This design was run with a modified .lib file in place of the original IHP SG13G2 PDK's. Gate delays, capacitances and power were changed (see the excerpt below), so these are not the results of the original IHP SG13G2. The PDK's .lef, .gds and wire RC files are unchanged.

--- src/rtl/syncnt_down.sv ---
// Loadable synchronous down-counter/timer with one-shot or auto-reload expiry.
// TC pulses for one cycle per expiry; Q, TC and RUN are all registered.
module syncnt_down #(
  parameter int WIDTH = 8
) (
  input  logic             CLK,
  input  logic             RESET,
  input  logic [WIDTH-1:0] D,
  input  logic             LDL,
  input  logic             CE,
  input  logic             START,
  input  logic             STOP,
  input  logic             AUTO,
  output logic [WIDTH-1:0] Q,
  output logic             TC,
  output logic             RUN
);

  typedef enum logic {
    S_IDLE = 1'b0,
    S_RUN  = 1'b1
  } state_t;

  state_t           state_q, state_d;
  logic [WIDTH-1:0] q_q, q_d;
  logic [WIDTH-1:0] r_q, r_d;
  logic             tc_q, tc_d;

  always_ff @(posedge CLK) begin
    if (RESET) begin
      state_q <= S_IDLE;
      q_q     <= '0;
      r_q     <= '0;
      tc_q    <= 1'b0;
    end else begin
      state_q <= state_d;
      q_q     <= q_d;
      r_q     <= r_d;
      tc_q    <= tc_d;
    end
  end

  // Event priority: load, then stop, then start (from IDLE only), then count.
  // START while already running falls through so counting is not stalled.
  always_comb begin
    state_d = state_q;
    q_d     = q_q;
    r_d     = r_q;
    tc_d    = 1'b0;
    if (!LDL) begin
      r_d = D;
      q_d = D;
    end else if (STOP) begin
      state_d = S_IDLE;
    end else if (START && state_q == S_IDLE) begin
      state_d = S_RUN;
    end else if (state_q == S_RUN && CE) begin
      if (q_q != '0) begin
        q_d = q_q - 1'b1;
      end else begin
        // Zero is always an expiry point, never a wrap.
        tc_d = 1'b1;
        if (AUTO) q_d = r_q;
        else      state_d = S_IDLE;
      end
    end
  end

  assign Q   = q_q;
  assign TC  = tc_q;
  assign RUN = (state_q == S_RUN);

endmodule
--- config.mk ---
export PLATFORM = ihp-sg13g2
export DESIGN_NAME = syncnt_down
export DESIGN_NICKNAME = d
export VERILOG_FILES = /design/src/rtl/syncnt_down.sv
export SDC_FILE = /design/constraint.sdc
export NUM_CORES = 1
export LEC_CHECK = 0
export BUFFER_PORTS_ARGS = -buffer_cell sg13g2_buf_2
export CELL_PAD_IN_SITES_DETAIL_PLACEMENT = 1
export CELL_PAD_IN_SITES_GLOBAL_PLACEMENT = 1
export CORE_AREA = 20 20 88 91
export CTS_CLUSTER_SIZE = 7
export DETAILED_ROUTE_END_ITERATION = 10
export DIE_AREA = 0 0 108 111
export GPL_TIMING_DRIVEN = 0
export HOLD_SLACK_MARGIN = 0.05
export LIB_FILES = /design/modified/sg13g2_stdcell_typ_1p20V_25C.lib
export PLACE_DENSITY = 0.8
export SYNTH_ARGS = -nofsm -noshare
export SYNTH_HDL_FRONTEND = slang
export SYNTH_SLANG_ARGS = --single-unit
--- constraint.sdc ---
create_clock -name CLK -period 1.6 [get_ports CLK]
set_input_delay 0.24 -clock CLK [delete_from_list [all_inputs] [get_ports CLK]]
set_output_delay 0.24 -clock CLK [all_outputs]
set_load 0.005 [all_outputs]
--- ihp-sg13g2_excerpts/config.mk ---
# From ihp-sg13g2/config.mk (excerpt)
# The design's config.mk overrides what is set with ?=.
export DONT_USE_CELLS += \
sg13g2_lgcp_1 \
sg13g2_sighold \
sg13g2_slgcp_1 \
sg13g2_dfrbp_2
export IO_PLACER_V ?= Metal2
export IO_PLACER_H ?= Metal3
export CORE_MARGIN ?= 17.5
export PLACE_DENSITY ?= 0.65
export MIN_ROUTING_LAYER    ?= Metal2
export MAX_ROUTING_LAYER    ?= Metal5
--- ihp-sg13g2_excerpts/tech.lef ---
# From ihp-sg13g2/lef/sg13g2_tech.lef (excerpt)
LAYER Metal2
  TYPE ROUTING ;
  DIRECTION VERTICAL ;
  PITCH 0.48 ;
  WIDTH 0.20 ;
END Metal2
LAYER Metal3
  TYPE ROUTING ;
  DIRECTION HORIZONTAL ;
  PITCH 0.42 ;
  WIDTH 0.20 ;
END Metal3
LAYER Metal4
  TYPE ROUTING ;
  DIRECTION VERTICAL ;
  PITCH 0.48 ;
  WIDTH 0.20 ;
END Metal4
LAYER Metal5
  TYPE ROUTING ;
  DIRECTION HORIZONTAL ;
  PITCH 0.42 ;
  WIDTH 0.20 ;
END Metal5
# From ihp-sg13g2/lef/sg13g2_stdcell.lef (excerpt)
SITE CoreSite
  CLASS CORE ;
  SIZE 0.48 BY 3.78 ;
END CoreSite
--- ihp-sg13g2_excerpts/setRC.tcl ---
# From ihp-sg13g2/setRC.tcl (excerpt)
# Resistance in kohm and capacitance in pF, per um of wire. Final timing uses extracted values instead.
set_layer_rc -layer Metal2 -resistance 2.53519E-03 -capacitance 1.69121E-04
set_layer_rc -layer Metal3 -resistance 1.54329E-03 -capacitance 1.82832E-04
set_layer_rc -layer Metal4 -resistance 6.31424E-04 -capacitance 1.66454E-04
set_layer_rc -layer Metal5 -resistance 6.84051E-04 -capacitance 8.57431E-05
set_wire_rc -signal -resistance 2.07259E-03 -capacitance 1.73072E-04
set_wire_rc -clock -resistance 2.48603E-03 -capacitance 1.44812E-04
--- ihp-sg13g2_excerpts/modified/cells.lib ---
/* modified .lib: these are not the original PDK's values */
/* An excerpt, not the whole library; the values are the modified ones that the flow read. It holds,
   for a selection of cell families, the type with the most instances after synthesis of the first
   run. It also covers part of the worst setup path after synthesis of the first run. Delay tables
   are given for some arcs of that path, cut to the rows and columns near its slews and loads. Where
   several tables fit an arc's edges, the slowest sets its delay; tables that set no delay on this
   path are left out. The other tables are samples, cut to their first index points. Other cells,
   attributes and tables are omitted. */
/* /design/modified/sg13g2_stdcell_typ_1p20V_25C.lib (modified) */
library (sg13g2_stdcell_typ_1p20V_25C) {
  delay_model : table_lookup;
  capacitive_load_unit (1,pf);
  leakage_power_unit : "1pW";
  time_unit : "1ns";
  voltage_unit : "1V";
  nom_voltage : 1.2;
  power_lut_template (POWER_7x7ds1) {
    variable_1 : input_transition_time;
    variable_2 : total_output_net_capacitance;
  }
  lu_table_template (TIMING_DELAY_7x7ds1) {
    variable_1 : input_net_transition;
    variable_2 : total_output_net_capacitance;
  }
  power_lut_template (passive_POWER_7x1ds1) {
    variable_1 : input_transition_time;
  }
  cell (sg13g2_a21o_1) {
    area : 12.7008;
    pin (X) {
      direction : "output";
      function : "((A1*A2)+B1)";
      timing () {
        related_pin : "A1";
        timing_sense : positive_unate;
        timing_type : combinational;
        when : "!B1";
        cell_rise (TIMING_DELAY_7x7ds1) {
          index_1 ("0.0186, 0.0966, 0.174");
          index_2 ("0.001, 0.0234");
          values ( \
            "0.130038, 0.243851", \
            "0.187795, 0.301809", \
            "0.228728, 0.34455" \
          );
        }
      }
    }
    pin (A1) {
      direction : "input";
      capacitance : 0.0026904;
    }
    pin (A2) {
      direction : "input";
      capacitance : 0.00277927;
    }
    pin (B1) {
      direction : "input";
      capacitance : 0.00260531;
    }
  }
  cell (sg13g2_a21oi_1) {
    area : 9.072;
    cell_leakage_power : 153.399;
    pin (Y) {
      direction : "output";
      function : "!((A1*A2)+B1)";
      timing () {
        related_pin : "A1";
        timing_sense : negative_unate;
        timing_type : combinational;
        cell_rise (TIMING_DELAY_7x7ds1) {
          index_1 ("0.0186, 0.0966");
          index_2 ("0.001, 0.0234, 0.039");
          values ( \
            "0.0755254, 0.287712, 0.432665", \
            "0.116963, 0.339971, 0.485607" \
          );
        }
      }
      internal_power () {
        related_pin : "B1";
        rise_power (POWER_7x7ds1) {
          index_1 ("0.0186, 0.0966, 0.174");
          index_2 ("0.001, 0.0234, 0.039");
          values ( \
            "0.00207249, 0.002486, 0.00244785", \
            "0.00201756, 0.00225601, 0.0023004", \
            "0.00215988, 0.00218527, 0.00224026" \
          );
        }
      }
    }
    pin (A1) {
      direction : "input";
      capacitance : 0.00298378;
    }
    pin (A2) {
      direction : "input";
      capacitance : 0.003019;
    }
    pin (B1) {
      direction : "input";
      capacitance : 0.00284951;
    }
  }
  cell (sg13g2_and2_1) {
    area : 9.072;
    cell_leakage_power : 210.543;
    pin (X) {
      direction : "output";
      function : "(A*B)";
      timing () {
        related_pin : "A";
        timing_sense : positive_unate;
        timing_type : combinational;
        cell_rise (TIMING_DELAY_7x7ds1) {
          index_1 ("0.0186, 0.0966");
          index_2 ("0.001, 0.0234, 0.039");
          values ( \
            "0.0808829, 0.1648, 0.218118", \
            "0.120154, 0.205259, 0.258484" \
          );
        }
      }
    }
    pin (A) {
      direction : "input";
      capacitance : 0.00282224;
    }
    pin (B) {
      direction : "input";
      capacitance : 0.00281509;
    }
  }
  cell (sg13g2_buf_1) {
    area : 7.2576;
    cell_leakage_power : 188.642;
    pin (X) {
      direction : "output";
      function : "A";
    }
    pin (A) {
      direction : "input";
      capacitance : 0.00215022;
    }
  }
  cell (sg13g2_buf_4) {
    area : 14.5152;
    pin (X) {
      direction : "output";
      function : "A";
      timing () {
        related_pin : "A";
        timing_sense : positive_unate;
        timing_type : combinational;
        cell_fall (TIMING_DELAY_7x7ds1) {
          index_1 ("0.0186, 0.0966");
          index_2 ("0.001, 0.0936");
          values ( \
            "0.0693135, 0.140577", \
            "0.110828, 0.183211" \
          );
        }
      }
    }
    pin (A) {
      direction : "input";
      capacitance : 0.00351704;
    }
  }
  cell (sg13g2_dfrbpq_1) {
    area : 48.9888;
    cell_leakage_power : 1301.82;
    pin (Q) {
      direction : "output";
      function : "IQ";
      timing () {
        related_pin : "CLK";
        timing_sense : non_unate;
        timing_type : rising_edge;
        cell_fall (TIMING_DELAY_7x7ds1) {
          index_1 ("0.0186, 0.0966");
          index_2 ("0.001, 0.0234");
          values ( \
            "0.194399, 0.263489", \
            "0.241786, 0.311035" \
          );
        }
      }
    }
    pin (CLK) {
      direction : "input";
      capacitance : 0.00293586;
      internal_power () {
        rise_power (passive_POWER_7x1ds1) {
          index_1 ("0.0186, 0.0966");
          values ( \
            "0.017233, 0.0166304" \
          );
        }
      }
    }
    pin (D) {
      direction : "input";
      capacitance : 0.0015048;
    }
    pin (RESET_B) {
      direction : "input";
      capacitance : 0.00539186;
    }
    ff (IQ,IQN) {
      clear : "RESET_B'";
      clocked_on : "CLK";
      next_state : "D";
    }
  }
  cell (sg13g2_inv_2) {
    area : 7.2576;
    cell_leakage_power : 211.606;
    pin (Y) {
      direction : "output";
      function : "!(A)";
      timing () {
        related_pin : "A";
        timing_sense : negative_unate;
        timing_type : combinational;
        cell_rise (TIMING_DELAY_7x7ds1) {
          index_1 ("0.0186, 0.0966, 0.174");
          index_2 ("0.001, 0.0468, 0.078");
          values ( \
            "0.025571, 0.120552, 0.182395", \
            "0.0481388, 0.181204, 0.245527", \
            "0.0590969, 0.22895, 0.300992" \
          );
        }
      }
    }
    pin (A) {
      direction : "input";
      capacitance : 0.00539114;
    }
  }
  cell (sg13g2_nand2_1) {
    area : 7.2576;
    cell_leakage_power : 207.989;
    pin (Y) {
      direction : "output";
      function : "!(A*B)";
      timing () {
        related_pin : "B";
        timing_sense : negative_unate;
        timing_type : combinational;
        cell_fall (TIMING_DELAY_7x7ds1) {
          index_1 ("0.0186, 0.0966");
          index_2 ("0.001, 0.0234, 0.039");
          values ( \
            "0.0420731, 0.15381, 0.230231", \
            "0.0716333, 0.198072, 0.275434" \
          );
        }
      }
      internal_power () {
        related_pin : "B";
        rise_power (POWER_7x7ds1) {
          index_1 ("0.0186, 0.0966, 0.174");
          index_2 ("0.001, 0.0234, 0.039");
          values ( \
            "0.0017647, 0.00189817, 0.00187584", \
            "0.00162669, 0.00177502, 0.00177972", \
            "0.00173194, 0.00171923, 0.0017528" \
          );
        }
      }
    }
    pin (A) {
      direction : "input";
      capacitance : 0.0023376;
    }
    pin (B) {
      direction : "input";
      capacitance : 0.00241228;
    }
  }
  cell (sg13g2_nor2b_1) {
    area : 9.072;
    cell_leakage_power : 244.885;
    pin (Y) {
      direction : "output";
      function : "!(A+!B_N)";
    }
    pin (A) {
      direction : "input";
      capacitance : 0.00251419;
    }
    pin (B_N) {
      direction : "input";
      capacitance : 0.0019487;
    }
  }
  cell (sg13g2_nor3_2) {
    area : 16.3296;
    pin (Y) {
      direction : "output";
      function : "!(A+B+C)";
      timing () {
        related_pin : "B";
        timing_sense : negative_unate;
        timing_type : combinational;
        cell_rise (TIMING_DELAY_7x7ds1) {
          index_1 ("0.0186, 0.0966, 0.174");
          index_2 ("0.001, 0.0468, 0.078");
          values ( \
            "0.0808719, 0.336744, 0.508306", \
            "0.111555, 0.37311, 0.54535", \
            "0.129756, 0.405844, 0.578412" \
          );
        }
      }
    }
    pin (A) {
      direction : "input";
      capacitance : 0.00495333;
    }
    pin (B) {
      direction : "input";
      capacitance : 0.00494655;
    }
    pin (C) {
      direction : "input";
      capacitance : 0.00479179;
    }
  }
  cell (sg13g2_o21ai_1) {
    area : 9.072;
    cell_leakage_power : 258.346;
    pin (Y) {
      direction : "output";
      function : "!((A1+A2)*B1)";
      timing () {
        related_pin : "A1";
        timing_sense : negative_unate;
        timing_type : combinational;
        cell_rise (TIMING_DELAY_7x7ds1) {
          index_1 ("0.0186, 0.0966, 0.174");
          index_2 ("0.001, 0.0234");
          values ( \
            "0.070852, 0.237045", \
            "0.101069, 0.271394", \
            "0.120717, 0.300791" \
          );
        }
      }
    }
    pin (A1) {
      direction : "input";
      capacitance : 0.00289953;
    }
    pin (A2) {
      direction : "input";
      capacitance : 0.00287292;
    }
    pin (B1) {
      direction : "input";
      capacitance : 0.00276028;
    }
  }
  cell (sg13g2_or3_2) {
    area : 14.5152;
    cell_leakage_power : 454.928;
    pin (X) {
      direction : "output";
      function : "(A+B+C)";
    }
    pin (A) {
      direction : "input";
      capacitance : 0.0026374;
    }
    pin (B) {
      direction : "input";
      capacitance : 0.00257197;
    }
    pin (C) {
      direction : "input";
      capacitance : 0.00244464;
    }
  }
  cell (sg13g2_or4_1) {
    area : 14.5152;
    pin (X) {
      direction : "output";
      function : "(A+B+C+D)";
      timing () {
        related_pin : "A";
        timing_sense : positive_unate;
        timing_type : combinational;
        cell_fall (TIMING_DELAY_7x7ds1) {
          index_1 ("0.0186, 0.0966, 0.174");
          index_2 ("0.001, 0.0234");
          values ( \
            "0.201231, 0.295155", \
            "0.229511, 0.323412", \
            "0.249911, 0.344489" \
          );
        }
      }
    }
    pin (A) {
      direction : "input";
      capacitance : 0.00263961;
    }
    pin (B) {
      direction : "input";
      capacitance : 0.00254709;
    }
    pin (C) {
      direction : "input";
      capacitance : 0.00251368;
    }
    pin (D) {
      direction : "input";
      capacitance : 0.00242994;
    }
  }
  cell (sg13g2_tiehi) {
    area : 7.2576;
    cell_leakage_power : 154.456;
    pin (L_HI) {
      direction : "output";
      function : "1";
    }
  }
  cell (sg13g2_xor2_1) {
    area : 14.5152;
    cell_leakage_power : 251.351;
    pin (X) {
      direction : "output";
      function : "(A^B)";
      timing () {
        related_pin : "A";
        timing_sense : non_unate;
        timing_type : combinational;
        cell_rise (TIMING_DELAY_7x7ds1) {
          index_1 ("0.0186, 0.0966");
          index_2 ("0.001, 0.0234");
          values ( \
            "0.0828039, 0.26884", \
            "0.123149, 0.315511" \
          );
        }
      }
    }
    pin (A) {
      direction : "input";
      capacitance : 0.00528565;
    }
    pin (B) {
      direction : "input";
      capacitance : 0.00472476;
    }
  }
}
(results with the modified .lib)
* Yosys cells after proc, flatten, opt, wreduce, memory -nomap -nowiden
Index checks and enable logic that the tools add are counted.
** Storage, ports and cells
- Bits in registers :: 18
- Bits in latches :: 0
- RAM bits :: 0
- ROM bits :: 0
- Input bits :: 15
- Output and inout port bits :: 10
- Word-level logic and storage cells :: 33
- Memories kept :: 0
** Operators by class
- $add $sub $neg :: 1
- Multiply operators :: 0
- Div/mod/pow operators :: 0
- Magnitude comparators :: 0
- Eq/ne operators :: 6
- Shift-type cells :: 0
- Mux-type cells :: 12
- Bitwise gates (word level) :: 3
- Reductions and logical operators :: 7
** Operators by type and width (count)
- two-way mux 8 bit :: 6
- AND reduction 4 bit :: 2
- nonzero test 8 bit :: 1
- subtractor 8 x 1 -> 8 bit, second input constant :: 1
- two-way mux 1 bit :: 6
- OR reduction 5 bit :: 1
- != test 2 bit, second input constant :: 2
- != test 3 x 1 -> 1 bit, second input constant :: 1
- != test 3 x 2 -> 1 bit, second input constant :: 1
- != test 3 bit, second input constant :: 1
- inverter 1 bit :: 3
- nonzero test 3 bit :: 1
- logical AND 1 bit :: 2
- != test 2 x 1 -> 1 bit, second input constant :: 1

* Logic depth before layout (Yosys ltp)
Gate-level depths: netlist of the first run.
- Depth in word-level cells :: 6
- Depth in mapped cells :: 7
- Mapped depth without buffers :: 5

* Worst setup path after synthesis of the first run
No wires, ideal clock.
- Kind :: reg-to-reg
- From :: reg q_q[1] (netlist: Q[1])
- To :: reg q_q[4] (netlist: Q[4])
- Library setup time :: 174 ps
- Arrival :: 1136 ps
- Required time :: 1426 ps
- Path slack :: 291 ps
- Cell stages (with the launch flop) :: 7
- Path buffers :: 1
- Period minus slack after synthesis :: 1309 ps
- Path through :: dfrbpq_1 -> or4_1 -> buf_4 -> nor3_2 -> a21o_1 -> nand2_1 -> a21oi_1
** On the way
- Cells in the longest elaborated chain, start to end :: 6
- Elaborated cells between the ends (all ways) :: 9
- Those cells by class :: add/sub (1); eq/ne (1); mux (5); reduce/logical (2)
** RTL lines
- start: declaration :: RTL line 25 : logic [WIDTH-1:0] q_q, q_d;
- start signal: assignment :: RTL line 37 : q_q <= q_d;
- subtractor 8 x 1 -> 8 bit or nonzero test 8 bit (tied branches) :: RTL line 59, 58
- two-way mux 8 bit :: RTL line 58 : if (q_q != '0) begin
- two-way mux 8 bit :: RTL line 57 : end else if (state_q == S_RUN && CE) begin
- two-way mux 8 bit :: RTL line 55 : end else if (START && state_q == S_IDLE) begin
- two-way mux 8 bit :: RTL line 53 : end else if (STOP) begin
- two-way mux 8 bit :: RTL line 50 : if (!LDL) begin
Several ways; a longest one is shown, not always the timed one. The select of a mux whose other input is x is not followed.
A chain may end at the register's enable or synchronous reset.

* Worst setup path after layout of the first run
Same ends and word-level chain as after synthesis.

* Use of the excerpt's cells after synthesis of the first run
** Cells by type
- a21oi_1 :: count 20, total area 181.4 µm²
- nand2_1 :: count 20, total area 145.2 µm²
- dfrbpq_1 :: count 18, total area 881.8 µm²
- o21ai_1 :: count 13, total area 117.9 µm²
- nor2b_1 :: count 6, total area 54.4 µm²
- or3_2 :: count 4, total area 58.1 µm²
- buf_1 :: count 4, total area 29.0 µm²
- nor3_2 :: count 1, total area 16.3 µm²
- buf_4 :: count 1, total area 14.5 µm²
- or4_1 :: count 1, total area 14.5 µm²
- xor2_1 :: count 1, total area 14.5 µm²
- a21o_1 :: count 1, total area 12.7 µm²
- and2_1 :: count 1, total area 9.1 µm²
- inv_2 :: count 1, total area 7.3 µm²
- tiehi :: count 1, total area 7.3 µm²
- types not in the excerpt (10) :: count 24, total area 228.6 µm²
- total :: count 117, total area 1792.6 µm²

* Worst setup path after synthesis of the first run, arc by arc
No wires, ideal clock.
** Start of the path
- Kind :: reg-to-reg
- Clock arrival at the launching flip-flop :: 0.0000 ns
** Arc by arc
- dfrbpq_1 :: pins CLK -> Q, transitions rise -> fall, slew at the input 0.0000 ns, load capacitance 0.0211 pF, arc delay 0.2451 ns
- or4_1 :: pins A -> X, transitions fall -> fall, slew at the input 0.0909 ns, load capacitance 0.0034 pF, arc delay 0.2374 ns
- buf_4 :: pins A -> X, transitions fall -> fall, slew at the input 0.0468 ns, load capacitance 0.0221 pF, arc delay 0.1007 ns
- nor3_2 :: pins B -> Y, transitions fall -> rise, slew at the input 0.0362 ns, load capacitance 0.0113 pF, arc delay 0.1458 ns
- a21o_1 :: pins A1 -> X, transitions rise -> rise, slew at the input 0.1397 ns, load capacitance 0.0050 pF, arc delay 0.2312 ns
- nand2_1 :: pins B -> Y, transitions rise -> fall, slew at the input 0.0626 ns, load capacitance 0.0030 pF, arc delay 0.0695 ns
- a21oi_1 :: pins A1 -> Y, transitions fall -> rise, slew at the input 0.0666 ns, load capacitance 0.0015 pF, arc delay 0.1059 ns
** At the end point
- Arrival :: 1.1356 ns
- Required time :: 1.4265 ns
- Path slack :: 0.2909 ns

(results with the modified .lib)
==> impl_results.md, run 1 <==
- Drt pass-1 iters: 3
- Critical path's largest stage delay: 0.29 ns
- PnR Total Power: 1.374 mW
- P per Cell Area: 616.2 nW/µm²
- Clock sinks: 18
- Max_slew headroom: 89.99%
- Arrival time at the worst endpoint: 1.53 ns
- Hold Fails Final Rpt: 0
- Via-to-Cell Ratio: 5.359
- Number of global-route vias before repair: 994
- Initial antenna violation count: 0
- Post-Route Setup TNS: 0 ns
- Period minus WS final: 1.468 ns
- Worst-path fanout max: 7
- CTS tree: done
- Initial Util: 38.93%
- IO buf count: 23
- Die Y: 111 µm
- Vias: 911
- Sw Ratio: 14.15%
- Hold_buf cts: 0
- Internal power: 1.179 mW
- HPWL after DPL: 3185 µm
- First-pass GRT wire length: 6364 µm
- Clock Tree Root: buf_2
- Post-Syn Area: 1793 µm²
- XOR/XNOR Fraction of Synth Area: 0.8097%
- Footprint of the multi-input gates: 847.3 µm²
- Worst setup EP type: register
- H-tree levels: 2
- Critical Path, Cell by Cell: or4_1 -> buf_4 -> nor3_2 -> a21o_1 -> nand2_1 -> a21oi_1
- Comb pwr share: 10.7%
- Share of cells above drive strength 1: 23.53%
- Worst hold-check path type: input pin to register
- WP buf/inv: 1
- CTS max path bufs: 2
- Compound-Gate Fraction of Synth Area: 18.22%
- Combinational family with the most area after synthesis: simple AND/OR/NAND/NOR gates
- Slew Limit Fails: 0
- Status: completed
- # fillers: 355
- YS warnings: 1
- GRT Total Usage: 4.994%
- Period Utilization, post-route: 91.76%
- Worst Setup Start Kind: register
- Final Util: 48.42%
- Slew @ Worst Pin: 0.2509 ns
- Unrepaired setup endpoints after global routing: no
- Worst-case vdd ir drop: 0.004094 V
- Netlist cell types: 25
- CP delay by family, top: simple AND/OR/NAND/NOR gates
- Critical Path RT: 1.66 ns
- Seq cells post-synth: 18
- Core Footprint: 4605 µm²
- Commonest non-fill, non-tap cell in the layout: buf_2
- Final setup violation count: 0
- IO Pins: 25
- DR DRC count: 0
- Routability Congestion: 0.5171
- Cell accounting for the most synthesized area: dfrbpq_1
- Post-DRT Antenna Nets: 0
- Largest net degree at the start of global routing: 9
- WL/cell: 23.56 µm
- Drt total wl: 4005 µm
- Leakage power: 351.5 nW
- Row Count: 18
- Setup Crit Path Kind: register to register
- Main area contributors after synthesis: dfrbpq_1, a21oi_1, nand2_1, o21ai_1, nand3_1
- Area Overhead vs Synth: 24.39%
- Pins over their fanout limit: 0
- Die area: 11990 µm²
- Post-synth top area share: 49.19%
- Post-Syn Area per Cell: 15.32 µm²
- Worst Skew: 0.002984 ns
- Clock group share of total power: 15.9%
- Highest-count cells in the layout ignoring fill and taps: buf_2, nand2_1, a21oi_1
- Switching power: 0.1944 mW
- Slowest cell on the critical path: a21o_1
- Post-synthesis cell count: 117
- Seq/Total Area, Yosys: 49.19%
- Max cap viols: 0
- Fmax: 681.1 MHz
- N_diodes: 0
- Detailed Route Iter0 Violations: 49
- Reg power frac: 73.4%
- Simple-Gate Fraction of Synth Area: 28.24%
- Multiplexer area fraction after synthesis: 0%
- Tap Count: 0
- Total CTS buffers: 5
- Grt total ovfl: 0
- Final net count: 185
- Worst-skew pair later-pin latency: 0.23 ns
- Clock Pin Slew Worst Setup and Hold Paths: 0.07 ns
- Register area: 885.4 µm²
- Die width: 108 µm
-- metrics by stage --
| stage | cells | worst slack, ns | cell area [µm²] | hold WS, ns |
|---|---|---|---|---|
| 2_1_floorplan | 134 | 0.2909 | 1916 | 0.3194 |
| 3_3_place_gp | 157 | 0.08782 | 2125 | 0.3937 |
| 3_5_place_dp | 162 | 0.06680 | 2161 | 0.3955 |
| 4_1_cts | 169 | 0.03420 | 2217 | 0.1865 |
| 5_1_grt | 170 | 0.02023 | 2230 | 0.1795 |
| 6_report | 170 | 0.1318 | 2230 | 0.1924 |
-- cell usage after synthesis --
cell      instances
o21ai_1          13
a21oi_1          20
or2_1             2
buf_4             1
nor4_1            2
nor2_1            6
a21o_1            1
nor3_2            1
nand2b_1          1
buf_1             4
xor2_1            1
dfrbpq_1         18
a21oi_2           1
or3_2             4
tiehi             1
nand2_1          20
nand3_1           8
nor3_1            1
nor2b_1           6
or4_1             1
inv_1             1
nor4_2            1
nand3b_1          1
inv_2             1
and2_1            1
-- flip-flops by register name, indices dropped and copies added (netlist names) --
| register | count |
|---|---|
| Q | 8 |
| RUN | 1 |
| TC | 1 |
| r_q | 8 |
-- cell type report --
type / instances / area share (%)
tie cells: 18 / 5.858
clock buffers: 5 / 2.034
plain buffers: 5 / 1.953
clock inverters: 2 / 0.4882
flip-flops and latches: 18 / 39.71
inverters: 2 / 0.5696
multi-input cells: 91 / 38.00
repair buffers: 29 / 11.39
-- routing by layer --
layer | vias to the layer above | share of wire, % | wire [µm] | track usage, %
Metal1 | 511 | - | - | -
Metal2 | 392 | 59 | 2375 | 13.32
Metal3 | 8 | 40 | 1606 | 7.526
Metal4 | 0 | 0.55 | 22 | 0
Metal5 | - | 0 | 0 | 0
-- power groups by stage --
stage | Combinational (mW) | Clock [mW] | Sequential (mW)
finish | 0.147 | 0.219 | 1.01
CTS | 0.146 | 0.225 | 1.01
global route | 0.164 | 0.247 | 1.01
floorplan | 0.0845 | 0 | 1.02
global placement | 0.137 | 0 | 1.02
detailed placement | 0.146 | 0 | 1.02
-- logic make-up after synthesis --
family / after synthesis
other: 1
AO/OA/AOI/OAI: 35
XOR/XNOR: 1
buffers and inverters: 7
flip-flops: 18
AND/OR/NAND/NOR: 55
-- timing repair --
item | 4_1_cts | 5_1_grt
setup buffers | 0 | 1
gates resized for setup | 0 | 3
setup endpoints to repair | 0 | 5
-- path summary, 6_finish.rpt --
path	from	end	slack, ns	depth (start not counted)
setup / recovery	Q[1]$_SDFFE_PP0P_	Q[4]$_SDFFE_PP0P_	0.13	6
hold / removal	RESET	TC$_SDFF_PP0_	0.19	2
setup reg to reg	Q[1]$_SDFFE_PP0P_	Q[4]$_SDFFE_PP0P_	0.13	6
hold reg to reg	r_q[0]$_SDFFE_PP0N_	r_q[0]$_SDFFE_PP0N_	0.43	2
Note: power is estimated with default switching activity, not from simulation.
==> run 2, diff against run 1 <==
- BUFFER_PORTS_ARGS: -buffer_cell sg13g2_buf_2 -> not set
- CORE_AREA: 20 20 88 91 -> 20 20 83 86
- DIE_AREA: 0 0 108 111 -> 0 0 103 106
- DONT_BUFFER_PORTS: not set -> 1
- PLACE_DENSITY: 0.8 -> 0.82
(results with the modified .lib)
==> impl_results.md, run 2 (synthesized netlist as in run 1, its figures left out) <==
- Slew @ Worst Pin: 0.2404 ns (was 0.2509 ns)
- Detailed Route Iter0 Violations: 35 (was 49)
- Die width: 103 µm (was 108 µm)
- Period minus WS final: 1.497 ns (was 1.468 ns)
- Via-to-Cell Ratio: 6.000 (was 5.359)
- Highest-count cells in the layout ignoring fill and taps: nand2_1, a21oi_1, tiehi (was buf_2, nand2_1, a21oi_1)
- CTS tree: done (unchanged)
- N_diodes: 0 (unchanged)
- Share of cells above drive strength 1: 10.96% (was 23.53%)
- Critical path's largest stage delay: 0.30 ns (was 0.29 ns)
- Worst setup EP type: register (unchanged)
- P per Cell Area: 665.5 nW/µm² (was 616.2 nW/µm²)
- # fillers: 276 (was 355)
- Hold Fails Final Rpt: 0 (unchanged)
- Initial Util: 47.50% (was 38.93%)
- Leakage power: 255.3 nW (was 351.5 nW)
- IO Pins: 25 (unchanged)
- H-tree levels: 2 (unchanged)
- GRT Total Usage: 5.520% (was 4.994%)
- Finished Layout Cells: 146 (was 170)
- Core Footprint: 3774 µm² (was 4605 µm²)
- Worst-skew pair later-pin latency: 0.22 ns (was 0.23 ns)
- Clock sinks: 18 (unchanged)
- Critical Path, Cell by Cell: or4_1 -> buf_4 -> nor3_2 -> a21oi_2 -> buf_2 -> o21ai_1 -> a21oi_1 (was or4_1 -> buf_4 -> nor3_2 -> a21o_1 -> nand2_1 -> a21oi_1)
- Final setup violation count: 0 (unchanged)
- Row Count: 16 (was 18)
- Total CTS buffers: 5 (unchanged)
- Area Overhead vs Synth: 12.25% (was 24.39%)
- Grt total ovfl: 0 (unchanged)
- Worst hold-check path type: input pin to register (unchanged)
- First-pass GRT wire length: 6256 µm (was 6364 µm)
- Pins over their fanout limit: 0 (unchanged)
- Fmax: 667.8 MHz (was 681.1 MHz)
- Post-DRT Antenna Nets: 0 (unchanged)
- Slew Limit Fails: 0 (unchanged)
- Drt pass-1 iters: 4 (was 3)
- Clock Pin Slew Worst Setup and Hold Paths: 0.07 ns (about the same)
- Clock Tree Root: buf_2 (unchanged)
- Max_slew headroom: 90.41% (was 89.99%)
- WL/cell: 27.97 µm (was 23.56 µm)
- Routability Congestion: 0.4929 (was 0.5171)
- Setup Crit Path Kind: register to register (unchanged)
- Initial antenna violation count: 0 (unchanged)
- Worst-case vdd ir drop: 0.004940 V (was 0.004094 V)
- IO buf count: 0 (was 23)
- HPWL after DPL: 3157 µm (was 3185 µm)
- Final net count: 161 (was 185)
- Die Y: 106 µm (was 111 µm)
- Post-Route Setup TNS: 0 ns (unchanged)
- Tap Count: 0 (unchanged)
- DP Cell Count: 138 (was 162)
- CP delay by family, top: simple AND/OR/NAND/NOR gates (unchanged)
- Slowest cell on the critical path: dfrbpq_2 (was a21o_1)
- Worst-path fanout max: 8 (was 7)
- DR DRC count: 0 (unchanged)
- Worst Skew: 0.006707 ns (was 0.002984 ns)
- WP buf/inv: 2 (was 1)
- Vias: 876 (was 911)
- Period Utilization, post-route: 93.58% (was 91.76%)
- Number of global-route vias before repair: 928 (was 994)
- Die area: 10920 µm² (was 11990 µm²)
- Largest net degree at the start of global routing: 10 (was 9)
- Max cap viols: 0 (unchanged)
- Worst Setup Start Kind: register (unchanged)
- Arrival time at the worst endpoint: 1.55 ns (was 1.53 ns)
- Status: completed (unchanged)
- Critical Path RT: 1.65 ns (was 1.66 ns)
- Drt total wl: 4084 µm (was 4005 µm)
- CTS max path bufs: 2 (unchanged)
run 2: changes by cell type in the layout (fill, tap and decap cells not counted), sizes merged:
cell,delta
buf,-24
run 2: per-stage QoR:
stage | total power [mW] | hold WS [ns] | worst slack, ns | instance area, µm² | utilization [%]
floorplan | 1.106 | 0.3194 | 0.2909 | 1916 | -
global placement | 1.129 | 0.3324 | 0.07453 | 1916 | 50.77
detailed placement | 1.137 | 0.3344 | 0.04593 | 1945 | 51.54
CTS | 1.342 | 0.08899 | 0.02557 | 2001 | 53.03
global route | 1.375 | 0.07165 | -0.009767 | 2012 | 53.32
finish | 1.339 | 0.1011 | 0.1027 | 2012 | 53.32
run 2: worst register-to-register path: cells and delay by family (launching register included):
kind | cells | stage delay (ns)
AO/OA/AOI/OAI | 3 | 0.34
buffers and inverters | 2 | 0.27
flip-flops | 1 | 0.30
AND/OR/NAND/NOR | 2 | 0.42
run 2: metal layers:
| metal | global-route usage [%] | wire, µm | vias to the layer above |
|---|---|---|---|
| Metal5 | 0 | 0 | - |
| Metal4 | 0.04598 | 114 | 0 |
| Metal3 | 7.275 | 1577 | 20 |
| Metal2 | 16.14 | 2392 | 393 |
| Metal1 | - | - | 463 |
run 2: cell type report:
type | count | area [µm²] | share of cell area (%)
Clock inverter | 2 | 10.89 | 0.5410
Multi-Input combinational cell | 91 | 847.3 | 42.11
Buffer | 5 | 43.55 | 2.164
Timing Repair Buffer | 5 | 38.10 | 1.894
Sequential cell | 18 | 883.6 | 43.91
Tie cell | 18 | 130.6 | 6.492
Clock buffer | 5 | 45.36 | 2.254
Inverter | 2 | 12.70 | 0.6312
run 2: what timing repair did:
| action | CTS | global route |
|---|---|---|
| setup buffers | 0 | 1 |
| hold buffers | 0 | 0 |
| gates resized for setup | 0 | 2 |
| setup endpoints to repair | 0 | 5 |
run 2: where the power goes:
part	internal (mW)	total, mW	switching, mW
combinational	0.0512	0.111	0.0603
clock	0.108	0.216	0.107
sequential	0.992	1.01	0.0202
run 2: path summary, 6_finish.rpt:
kind	startpoint	to	slack, ns	cells past startpoint
min	RESET	TC$_SDFF_PP0_	0.10	1
max	Q[1]$_SDFFE_PP0P_	Q[4]$_SDFFE_PP0P_	0.10	7
max reg2reg	Q[1]$_SDFFE_PP0P_	Q[4]$_SDFFE_PP0P_	0.10	7
min reg2reg	r_q[0]$_SDFFE_PP0N_	r_q[0]$_SDFFE_PP0N_	0.43	2
==> run 3, diff against run 2 <==
- REMOVE_ABC_BUFFERS: not set -> 1
- SETUP_SLACK_MARGIN: not set -> 0.15
(results with the modified .lib)
==> impl_results.md, run 3 (synthesized netlist as in run 1, its figures left out) <==
- DP Cell Count: 132 (was 138)
- Row Count: 16 (unchanged)
- Fmax: 688.5 MHz (was 667.8 MHz)
- Worst setup EP type: register (unchanged)
- Final instance area: 2059 µm² (was 2012 µm²)
- Area Overhead vs Synth: 14.88% (was 12.25%)
- Max cap viols: 0 (unchanged)
- Grt total ovfl: 0 (unchanged)
- Setup Crit Path Kind: register to register (unchanged)
- Drt total wl: 3940 µm (was 4084 µm)
- Worst-skew pair later-pin latency: 0.22 ns (about the same)
- Comb pwr share: 9.2% (was 8.3%)
- GRT Total Usage: 5.385% (was 5.520%)
- Critical Path, Cell by Cell: or4_1 -> nor3_2 -> buf_1 -> a21o_1 -> nand2_1 -> a21oi_1 (was or4_1 -> buf_4 -> nor3_2 -> a21oi_2 -> buf_2 -> o21ai_1 -> a21oi_1)
- Clock Tree Root: buf_2 (unchanged)
- Clock sinks: 18 (unchanged)
- Internal power: 1.172 mW (was 1.151 mW)
- Period minus WS final: 1.452 ns (was 1.497 ns)
- Clock group share of total power: 15.6% (was 16.1%)
- DRT Metal2 WL: 2341 µm (was 2392 µm)
- Slowest cell on the critical path: or4_1 (was dfrbpq_2)
- HPWL after DPL: 2881 µm (was 3157 µm)
- Finished Layout Cells: 147 (was 146)
- Slew Limit Fails: 0 (unchanged)
- Via-to-Cell Ratio: 6.143 (was 6.000)
- Unrepaired setup endpoints after global routing: yes
- First-pass GRT wire length: 6098 µm (was 6256 µm)
- Status: completed (unchanged)
- Arrival time at the worst endpoint: 1.50 ns (was 1.55 ns)
- Clock Pin Slew Worst Setup and Hold Paths: 0.07 ns (about the same)
- Post-DRT Antenna Nets: 0 (unchanged)
- Post-Route Setup TNS: 0 ns (unchanged)
- Top routing layer in use: Metal4 (unchanged)
- Footprint of the multi-input gates: 861.8 µm² (was 847.3 µm²)
- Reg2reg setup slack: 0.15 ns (was 0.10 ns)
- Reg power frac: 75.3% (was 75.6%)
- Worst Hold End: r_q[6]$_SDFFE_PP0N_ (was TC$_SDFF_PP0_)
- Die area: 10920 µm² (unchanged)
- Period Utilization, post-route: 90.77% (was 93.58%)
- Largest net degree at the start of global routing: 18 (was 10)
- Routability Congestion: 0.4794 (was 0.4929)
- Die Y: 106 µm (unchanged)
- Final net count: 162 (was 161)
- Hold_buf cts: 0 (unchanged)
- Reg-to-Reg End: Q[4]$_SDFFE_PP0P_ (unchanged)
- Dpl cell area: 1894 µm² (was 1945 µm²)
- Worst Setup Start Kind: register (unchanged)
- Max_slew headroom: 90.74% (was 90.41%)
- Worst hold-check path type: input pin to register (unchanged)
- Final setup violation count: 0 (unchanged)
- Vias: 903 (was 876)
- Hold depth: 1 (unchanged)
- # fillers: 262 (was 276)
- P per Cell Area: 657.1 nW/µm² (was 665.5 nW/µm²)
- Highest-count cells in the layout ignoring fill and taps: nand2_1, tiehi, a21oi_1 (was nand2_1, a21oi_1, tiehi)
- H-tree levels: 2 (unchanged)
- Worst Skew: 0.004455 ns (was 0.006707 ns)
- WL Metal3: 1442 µm (was 1577 µm)
- IO buf count: 0 (unchanged)
- Initial antenna violation count: 0 (unchanged)
- N_diodes: 0 (unchanged)
- Min-delay src: RESET (unchanged)
- Worst-path fanout max: 4 (was 8)
- Critical path's largest stage delay: 0.30 ns (about the same)
- Total CTS buffers: 5 (unchanged)
- Hold Fails Final Rpt: 0 (unchanged)
- CTS max path bufs: 2 (unchanged)
- Worst-case vdd ir drop: 0.003727 V (was 0.004940 V)
- Metal4 wire len: 156 µm (was 114 µm)
- Register area: 894.5 µm² (was 883.6 µm²)
- IO Pins: 25 (unchanged)
- Pins over their fanout limit: 0 (unchanged)
- Share of cells above drive strength 1: 17.01% (was 10.96%)
- Number of global-route vias before repair: 918 (was 928)
- Die width: 103 µm (unchanged)
- Drt pass-1 iters: 4 (unchanged)
- Slew @ Worst Pin: 0.2323 ns (was 0.2404 ns)
- Leakage power: 257.9 nW (was 255.3 nW)
- CTS tree: done (unchanged)
- Commonest non-fill, non-tap cell in the layout: nand2_1
- Switching power: 0.1807 mW (was 0.1877 mW)
- Tap Count: 0 (unchanged)
- Core Footprint: 3774 µm² (unchanged)
- WL/cell: 26.80 µm (was 27.97 µm)
- Sw Ratio: 13.35% (was 14.02%)
- Fin Hold WS: 0.08948 ns (was 0.1011 ns)
- Critical Path RT: 1.65 ns (about the same)
- Detailed Route Iter0 Violations: 40 (was 35)
- Reg2reg path depth: 6 (was 7)
- DR DRC count: 0 (unchanged)
- Initial Util: 47.50% (unchanged)
- Crit Reg-Reg Startpoint: Q[3]$_SDFFE_PP0P_ (was Q[1]$_SDFFE_PP0P_)
-- run 3: cell types whose count changed in the layout (fill, tap and decap cells not counted), sizes merged --
cell	previous run	this run
buf	15	16
-- run 3: worst max path at each step --
stage	slack, ns	depth (start not counted)	start	end
after floorplan	0.29	5	Q[1]$_SDFFE_PP0P_	Q[4]$_SDFFE_PP0P_
after global placement	0.08	5	Q[1]$_SDFFE_PP0P_	Q[1]$_SDFFE_PP0P_
after detailed placement	-0.11	8	LDL	Q[2]$_SDFFE_PP0P_
after CTS	0.16	6	Q[3]$_SDFFE_PP0P_	Q[2]$_SDFFE_PP0P_
after global routing	0.07	6	Q[3]$_SDFFE_PP0P_	Q[2]$_SDFFE_PP0P_
final	0.15	6	Q[3]$_SDFFE_PP0P_	Q[4]$_SDFFE_PP0P_
-- run 3: critical path: cells and delay by family, from the launching register on --
kind            cells  cell delay, ns
flops               1            0.27
simple gates        3            0.57
buf+inv             1            0.13
compound gates      2            0.32
-- run 3: metrics by stage --
stage               setup slack, ns  utilization [%]  total power [mW]
floorplan                    0.2895                -             1.092
global placement            0.08346            49.62             1.111
detailed placement          -0.1078            50.19             1.119
CTS                          0.1555            53.70             1.352
global route                0.06981            54.57             1.391
finish                       0.1476            54.57             1.353
-- run 3: layout make-up --
cell class	count	area share [%]
clock buffer	5	2.203
clock inverter	2	0.5286
inverter	2	0.6167
tie	18	6.344
sequential	18	43.44
timing repair buffer	11	5.022
multi-input combinational	91	41.85
-- run 3: repair_timing --
action                                  in CTS  in global routing
resized for setup                           12                  2
endpoints found under the hold margin        0                  0
gates cloned                                 0                  0
pin swaps                                    5                  3
setup buffers                                5                  3
endpoints found under the setup margin       6                  7
-- run 3: routing by layer --
layer,vias up,global-route usage (%)
Metal4,0,0.4598
Metal5,-,0
Metal2,419,15.72
Metal1,460,-
Metal3,24,6.814
-- run 3: power groups by stage --
stage / clock network [mW] / registers, mW / logic [mW]
after CTS: 0.221 / 1.02 / 0.113
after detailed placement: 0 / 1.03 / 0.0896
after floorplan: 0 / 1.02 / 0.0709
after global placement: 0 / 1.03 / 0.0829
final: 0.211 / 1.02 / 0.124
after global routing: 0.237 / 1.02 / 0.136
